<file path="config.mk">
export PLATFORM = asap7
export DESIGN_NAME = timer_ctrl
export DESIGN_NICKNAME = d
export VERILOG_FILES = /design/src/rtl/timer_pkg.sv /design/src/rtl/tick_sync.sv /design/src/rtl/timer_ctrl.sv
export SDC_FILE = /design/constraint.sdc
export NUM_CORES = 1
export LEC_CHECK = 0
export ABC_AREA = 1
export BUFFER_PORTS_ARGS = -buffer_cell BUFx2_ASAP7_75t_R
export CAP_MARGIN = 20
export CORE_MARGIN = 1
export CORE_UTILIZATION = 55
export CORNER = TC
export DETAILED_ROUTE_END_ITERATION = 6
export GPL_TIMING_DRIVEN = 0
export HOLD_SLACK_MARGIN = 3.0
export PLACE_DENSITY = 0.8
export REMOVE_ABC_BUFFERS = 1
export SYNTH_ARGS = -nofsm -noshare
export SYNTH_HDL_FRONTEND = slang
export SYNTH_SLANG_ARGS = --single-unit
</file>
<file path="constraint.sdc">
# times in ps, capacitances in fF
create_clock -name clk -period 380 [get_ports clk]
set_input_delay 0 -clock clk [delete_from_list [all_inputs] [get_ports clk]]
set_output_delay 0 -clock clk [all_outputs]
set_load 1 [all_outputs]
</file>
<file path="src/rtl/timer_pkg.sv">
// Shared types and constants for the countdown timer controller.
package timer_pkg;

    localparam int unsigned FieldW      = 6;
    localparam int unsigned MaxValDflt  = 59;

    typedef enum logic [1:0] {
        StIdle,
        StRun,
        StPause,
        StExpired
    } timer_state_t;

    function automatic logic [FieldW-1:0] sat_field(input logic [FieldW-1:0] val,
                                                    input logic [FieldW-1:0] limit);
        return (val > limit) ? limit : val;
    endfunction

endpackage

</file>
<file path="src/rtl/tick_sync.sv">
// Two-flop synchronizer for the 1 Hz divider output plus a rising-edge detector.
module tick_sync (
    input  logic clk,
    input  logic clr,
    input  logic d_in,
    output logic tick
);

    logic sync1_q, sync2_q, prev_q;

    always_ff @(posedge clk or negedge clr) begin
        if (!clr) begin
            sync1_q <= 1'b0;
            sync2_q <= 1'b0;
            prev_q  <= 1'b0;
        end else begin
            sync1_q <= d_in;
            sync2_q <= sync1_q;
            prev_q  <= sync2_q;
        end
    end

    assign tick = sync2_q & ~prev_q;

endmodule

</file>
<file path="src/rtl/timer_ctrl.sv">
// Minutes:seconds countdown controller driven by a 1 Hz divider tick.
// Define TIMER_ALARM_EN to hold alarm high in EXPIRED for ALARM_SECS ticks.
module timer_ctrl
    import timer_pkg::*;
#(
    parameter int unsigned ALARM_SECS = 10,
    parameter int unsigned MAX_VAL    = MaxValDflt
) (
    input  logic              clk,
    input  logic              clr,
    input  logic              div_out,
    output logic              div_clr_n,
    input  logic              load,
    input  logic [FieldW-1:0] load_min,
    input  logic [FieldW-1:0] load_sec,
    input  logic              start,
    input  logic              stop,
    output logic [FieldW-1:0] rem_min,
    output logic [FieldW-1:0] rem_sec,
    output logic              running,
    output logic              done,
    output logic              alarm
);

    localparam logic [FieldW-1:0] MaxField  = FieldW'(MAX_VAL);
    localparam logic [FieldW-1:0] AlarmLast = FieldW'(ALARM_SECS - 1);

    timer_state_t      state_q;
    logic [FieldW-1:0] rem_min_q, rem_sec_q;
    logic              running_q, done_q, div_clr_n_q;
    logic              tick;
    logic              rem_nonzero;

    tick_sync u_tick_sync (
        .clk  (clk),
        .clr  (clr),
        .d_in (div_out),
        .tick (tick)
    );

    assign rem_nonzero = (rem_min_q != '0) || (rem_sec_q != '0);

`ifdef TIMER_ALARM_EN
    logic              alarm_q;
    logic [FieldW-1:0] alarm_cnt_q;
    assign alarm = alarm_q;
`else
    logic [FieldW-1:0] unused_alarm_cfg;
    assign unused_alarm_cfg = AlarmLast;
    assign alarm = 1'b0;
`endif

    always_ff @(posedge clk or negedge clr) begin
        if (!clr) begin
            state_q     <= StIdle;
            rem_min_q   <= '0;
            rem_sec_q   <= '0;
            running_q   <= 1'b0;
            done_q      <= 1'b0;
            div_clr_n_q <= 1'b0;
`ifdef TIMER_ALARM_EN
            alarm_q     <= 1'b0;
            alarm_cnt_q <= '0;
`endif
        end else begin
            done_q <= 1'b0;
            unique case (state_q)
                StIdle, StPause: begin
                    if (stop && state_q == StPause) begin
                        state_q   <= StIdle;
                        rem_min_q <= '0;
                        rem_sec_q <= '0;
                    end else if (start && rem_nonzero) begin
                        // Divider stays cleared for the first RUN cycle, then is released
                        state_q     <= StRun;
                        running_q   <= 1'b1;
                        div_clr_n_q <= 1'b0;
                    end else if (load) begin
                        rem_min_q <= sat_field(load_min, MaxField);
                        rem_sec_q <= sat_field(load_sec, MaxField);
                    end
                end
                StRun: begin
                    div_clr_n_q <= 1'b1;
                    if (stop) begin
                        state_q     <= StPause;
                        running_q   <= 1'b0;
                        div_clr_n_q <= 1'b0;
                    end else if (tick) begin
                        if (rem_sec_q != '0) begin
                            rem_sec_q <= rem_sec_q - 6'd1;
                        end else if (rem_min_q != '0) begin
                            rem_sec_q <= MaxField;
                            rem_min_q <= rem_min_q - 6'd1;
                        end
                        if (rem_min_q == '0 && rem_sec_q <= 6'd1) begin
                            state_q   <= StExpired;
                            running_q <= 1'b0;
                            done_q    <= 1'b1;
`ifdef TIMER_ALARM_EN
                            alarm_q     <= 1'b1;
                            alarm_cnt_q <= '0;
`else
                            div_clr_n_q <= 1'b0;
`endif
                        end
                    end
                end
                StExpired: begin
`ifdef TIMER_ALARM_EN
                    if (stop || (tick && alarm_cnt_q == AlarmLast)) begin
                        state_q     <= StIdle;
                        alarm_q     <= 1'b0;
                        div_clr_n_q <= 1'b0;
                    end else if (tick) begin
                        alarm_cnt_q <= alarm_cnt_q + 6'd1;
                    end
`else
                    state_q <= StIdle;
`endif
                end
                default: state_q <= StIdle;
            endcase
        end
    end

    assign rem_min   = rem_min_q;
    assign rem_sec   = rem_sec_q;
    assign running   = running_q;
    assign done      = done_q;
    assign div_clr_n = div_clr_n_q;

endmodule

</file>
**Word level (Yosys, flattened, before mapping)**

Index checks and enable logic that the tools add are counted.

- Equal/unequal tests: 15
- $lt $le $gt $ge: 3
- Bitwise logic cells: 2
- $add $sub $neg: 2
- Reductions and logical operators: 15
- Multiplexer cells: 40

Operators with widths:

| kind | count |
|---|---|
| 2-to-1 mux 6 bit | 16 |
| one-hot mux 6 bit (2 select lines) | 2 |
| inequality test 3 bit (second input constant) | 6 |
| 2-to-1 mux 1 bit | 14 |
| > comparator 6 bit (second input constant) | 2 |
| inequality test 2 bit (second input constant) | 6 |
| nonzero test 6 bit | 2 |
| subtractor 6 x 1 -> 6 bit (second input constant) | 2 |
| 2-to-1 mux 2 bit | 5 |
| AND reduction 7 bit | 1 |
| <= comparator 6 x 1 -> 1 bit (second input constant) | 1 |
| zero test 6 bit | 1 |
| one-hot mux 2 bit (3 select lines) | 1 |
| AND reduction 3 bit | 2 |
| AND reduction 6 bit | 1 |
| AND reduction 5 bit | 1 |
| equality test 2 bit (second input constant) | 2 |
| one-hot mux 1 bit (2 select lines) | 2 |
| logical AND 1 bit | 3 |
| equality test 2 x 1 -> 1 bit (second input constant) | 1 |
| zero test 2 bit | 1 |
| nonzero test 2 bit | 1 |
| OR reduction 2 bit | 1 |
| bitwise AND 1 bit | 1 |
| other kinds (2) | 2 |

- Logic and storage cells: 86
- Output and inout bits: 16
- Input bits: 18
- Bits in registers: 20

**Depth between registers and ports, before layout**

- Depth in word-level cells: 6
- Gate-level depth with buffers: 8
- Gate-level depth less buffers: 8

**Cells and area by module**

A second synthesis with hierarchy kept.

- Cells, all modules: 192
- Area total of the unflattened synthesis: 25.180 µm²

Modules (own cells, without submodules):

| module | times used | seq. area each (µm²) | area an instance (µm²) | cells an instance |
|---|---|---|---|---|
| timer_ctrl | 1 | 6.444 | 23.692 | 184 |
| tick_sync | 1 | 1.137 | 1.487 | 8 |

**Worst setup path after synthesis**

OpenSTA, ideal clock, no wires.

- Path type: reg2reg
- From: register rem_sec_q[0], in the netlist rem_sec[0]
- To: register rem_sec_q[1], in the netlist rem_sec[1]
- Slack: 100.1 ps
- Stages on the path, launching flop included: 9
- Library setup time: 22.2 ps
- Data required time: 357.8 ps
- Clock period less this slack: 279.9 ps
- Data arrival time: 257.7 ps
- Buffers on the path: 1
- Cells stage by stage: DFFASRHQNx1 > NAND2x2 > NOR2x1 > NAND2x1 > OAI21x1 > OAI21x1 > BUFx3 > OAI21x1 > NAND2x2

- Longest elaborated chain between the ends: 5
- Elaborated cells on any way between the ends: 11
- Classes of those cells: add/sub (1); eq/ne (2); mux (4); reduce/logical (4)

Ends and longest elaborated chain:

| element | line | text |
|---|---|---|
| start: declaration | timer_ctrl.sv:29 | `logic [FieldW-1:0] rem_min_q, rem_sec_q;` |
| start signal: assignment | timer_ctrl.sv:80 | `rem_sec_q <= sat_field(load_sec, MaxField);` |
| start signal: assignment | timer_ctrl.sv:91 | `rem_sec_q <= rem_sec_q - 6'd1;` |
| start signal: assignment | timer_ctrl.sv:93 | `rem_sec_q <= MaxField;` |
| subtractor 6 x 1 -> 6 bit or nonzero test 6 bit (tied branches) | timer_ctrl.sv:91, timer_ctrl.sv:41, timer_ctrl.sv:90 |  |
| 2-to-1 mux 6 bit or logical OR 1 bit (tied branches) | timer_ctrl.sv:90, timer_ctrl.sv:41 |  |
| 2-to-1 mux 6 bit or logical AND 1 bit (tied branches) | timer_ctrl.sv:89, timer_ctrl.sv:73 |  |
| 2-to-1 mux 6 bit or inequality test 3 bit (tied branches) | -- |  |
| one-hot mux 6 bit (2 select lines) or AND reduction 6 bit (tied branches) | -- |  |

Several ways; a longest one is shown, not always the timed one. The select of a mux whose other input is x is not followed.
A chain may end at the register's enable or synchronous reset.

**Worst setup path after layout**

- From: register state_q[1]
- To: register rem_sec_q[0], in the netlist rem_sec[0]

- Longest elaborated chain between the ends: 4
- Elaborated cells on any way between the ends: 14
- Classes of those cells: eq/ne (7); mux (2); reduce/logical (5)

Ends and longest elaborated chain:

| element | line | text |
|---|---|---|
| start: declaration | timer_ctrl.sv:28 | `timer_state_t state_q;` |
| start signal: assignment | timer_ctrl.sv:55 | `state_q <= StIdle;` |
| start signal: assignment | timer_ctrl.sv:70 | `state_q <= StIdle;` |
| start signal: assignment | timer_ctrl.sv:75 | `state_q <= StRun;` |
| equality test 2 bit or zero test 2 bit (tied branches) | timer_ctrl.sv:67, timer_ctrl.sv:69 |  |
| OR reduction 2 bit or logical AND 1 bit (tied branches) | timer_ctrl.sv:67, timer_ctrl.sv:69 |  |
| inequality test 3 bit (no source line) (tied with other cells) | -- |  |
| AND reduction 6 bit (no source line) or one-hot mux 6 bit (2 select lines) (tied branches) | -- |  |

Several ways; a longest one is shown, not always the timed one.

==> results_dict.tcl <==
set metrics [dict create \
    wirelength_um 465 \
    startpoint "state_q[1]$_DFFE_PN0P_" \
    r2r-end "rem_sec[0]$_DFFE_PN0P_" \
    synth_area_per_cell_um2 0.1281 \
    tns_ps 0 \
    die_w_um 8.669 \
    tightest_slew_ps 135.2 \
    rsz0062_at_grt "false" \
    hold_ws_ps 7.809 \
    critPathLaunchType "flop" \
    num_rows 24 \
    final_util 0.7161 \
    drtIter0Drc 15 \
    die_y_um 8.669 \
    routedWlPerCell_um 1.486 \
    ys_types 24 \
    yosys_warnings 1 \
    p_leak_nw 19.40 \
    numCtsBuffers 3 \
    place_hpwl_um 343.5 \
    status "finished, final reports clean" \
    critPathMaxFanout 12 \
    critPathMostFrequentCell "INVx2" \
    grt_usage 0.08116 \
    r2r_setup_slack_ps 48 \
    syn2layout_area_growth_pct 25.98 \
    drt-vias-per-instance 5.853 \
    p_comb_frac 0.713 \
    start_util 0.5684 \
    fmax_mhz 3012 \
    cts_tree "built" \
    post-route-drc-count 0 \
    synth-compound-area-share 0.2390 \
    antenna_left 0 \
    placed_area_um2 28.59 \
    final_area_um2 30.82 \
    end_kind "flop" \
    ff2ff_path_depth 8 \
    grt-ovfl-total 0 \
    cts.path.max_buffers 2 \
    min_path_type "input pin to flop" \
    slowest_stage "DFFASRHQNx1" \
    synth_top_area_share 0.3099 \
    netlist_area_um2 24.47 \
    setup_viol 0 \
    yosys-top-cells-area "DFFASRHQNx1 (31%), OAI21x1 (17%), NAND2x1 (9.7%)" \
    syn_inst 191 \
    io_pins 34 \
    synth.most_common_cell "OAI21x1" \
    synth_comb_area_leader "simple AND/OR/NAND/NOR gates" \
    cpPeakStageDelay_ps 89 \
    fp.coreArea_um2 43.04 \
    crit_arrival_ps 378 \
    first_global_vias 1707 \
    crit_family "flip-flops" \
    critical_path_class "flop to flop" \
    root_buffer "BUFx2" \
    seq_power_share 0.229 \
    grt_pass1_wl_um 778 \
    required_ps 426 \
    cts_setup_buffers 0 \
    peakVddDrop_v 0.003816 \
    path_cells "INVx2 -> NOR2x2 -> INVx2 -> NOR2x1 -> AOI21x1 -> INVx5 -> OAI21x1 -> NAND2x2" \
    drive_gt1_frac 0.3358 \
    synth_ff_type "DFFASRHQNx1" \
    period_share 0.8737 \
    ys_seq_area_frac 0.3099 \
    synthSimpleGateAreaFrac 0.3588 \
    fin_skew_ps 4.953 \
    finalHoldViolCount 0 \
    num_vias 1832 \
    clk_latency_ps 49 \
    endpoint "rem_sec[0]$_DFFE_PN0P_" \
    power_w 0.0005176 \
    crit_buf_inv 3 \
    slew_headroom 0.5776 \
    numClockSinks 20 \
    synthAdderAreaFrac 0 \
    fin_nets 284 \
    path_depth 8 \
    htree_levels 1 \
    worstReg2RegStart "state_q[1]$_DFFE_PN0P_" \
    antenna_cells 0 \
    firstDrtPassIters 3 \
    pwr-share-clk 0.058 \
    intPower_w 0.0002276 \
    slew_violations 0 \
    power_switching_share 0.5603 \
    synthTopCellsByCount "OAI21x1 (35), INVx1 (27), NAND2x1 (27)" \
    synth_xor_area_frac 0.006555 \
    synth_async_sr_flop_share 1.000 \
    holdPathStages 6 \
    die-area_um2 75.15 \
    layout_min_cycle_time_ps 332.0 \
    cap_viol_max_count 0 \
    yosys.area.top_type "DFFASRHQNx1" \
    path_clk_slew_ps 36 \
    p_sw_w 0.0002900 \
    grt_max_degree 21 \
    io_buffers 32 \
    gp_congestion 0.5083 \
    ys_ff_latch 20 \
    power.density_nw_per_um2 16790 \
]
## cell families (layout without fill, tap and decap cells)
| family | Yosys count | in the layout |
|---|---|---|
| simple gates | 78 | 78 |
| other cells | 2 | 21 |
| xor+xnor | 1 | 1 |
| buf+inv | 38 | 93 |
| compound gates | 52 | 52 |
| flops | 20 | 20 |
## layout make-up
cell class | instances | area (µm²)
Clock buffer | 3 | 0.2187
Clock inverter | 1 | 0.07290
Fill cell | 243 | 12.22
Inverter | 33 | 1.575
Multi-Input combinational cell | 131 | 14.84
Sequential cell | 20 | 7.582
Tap cell | 48 | 1.400
Tie cell | 21 | 0.9185
Timing Repair Buffer | 56 | 4.214
## worst min path at each step
stage | slack (ps) | startpoint | to
final | 8 | load_min[5] | rem_min[5]$_DFFE_PN0P_
after global routing | 9 | load_sec[3] | rem_sec[3]$_DFFE_PN0P_
after CTS | 6 | load_min[5] | rem_min[5]$_DFFE_PN0P_
after detailed placement | 6 | div_out | u_tick_sync.sync1_q$_DFF_PN0_
after global placement | 5 | div_out | u_tick_sync.sync1_q$_DFF_PN0_
after floorplan | -21 | clr | div_clr_n$_DFFE_PN0P_
## power groups by stage
stage	Clock, W	Combinational [W]	Sequential, W
detailed placement	0	0.000359	0.000120
finish	0.0000301	0.000369	0.000119
global placement	0	0.000356	0.000120
CTS	0.0000308	0.000363	0.000118
floorplan	0	0.000305	0.000117
global route	0.0000320	0.000387	0.000121
## state kept, by name, indices dropped and copies added, names as in the netlist
| register | cells |
|---|---|
| done | 1 |
| rem_sec | 6 |
| running | 1 |
| u_tick_sync.prev_q | 1 |
| state_q | 2 |
| div_clr_n | 1 |
| u_tick_sync.sync1_q | 1 |
| rem_min | 6 |
| u_tick_sync.sync2_q | 1 |
## through the flow
step                instances  setup slack [ps]
finish                    313             48.00
global route              313             34.94
CTS                       312             12.26
detailed placement        285             12.44
global placement          285             17.77
floorplan                 205             52.85
## what timing repair did
action / in CTS / in global routing
gates resized for setup: 0 / 1
hold buffers: 23 / 0
hold endpoints to repair: 37 / 0
setup endpoints to repair: 0 / 7
## cells in the final DEF, fill, tap and decap left out, drive strengths merged, types with 2 or more instances in the layout
cell,instances
AND2,2
AND3,4
AND4,2
AO21,5
AOI21,7
BUF,59
DFFASRHQN,20
INV,34
NAND2,39
NAND3,13
NOR2,15
NOR3,2
OA21,5
OAI21,35
TIEHI,20
## layer usage
layer  GRT usage  routed length (µm)
M2        0.1835                 172
M3        0.1606                 228
M4       0.01459                  39
M5       0.03620                  24
M6             0                   0
M7             0                   0
## worst reg2reg max path: stages, from the launching register on
cell         delay (ps)
DFFASRHQNx1          89
INVx2                23
NOR2x2               38
INVx2                41
NOR2x1               22
AOI21x1              55
INVx5                27
OAI21x1              25
NAND2x2              11
Power figures use the tool's default switching activity.
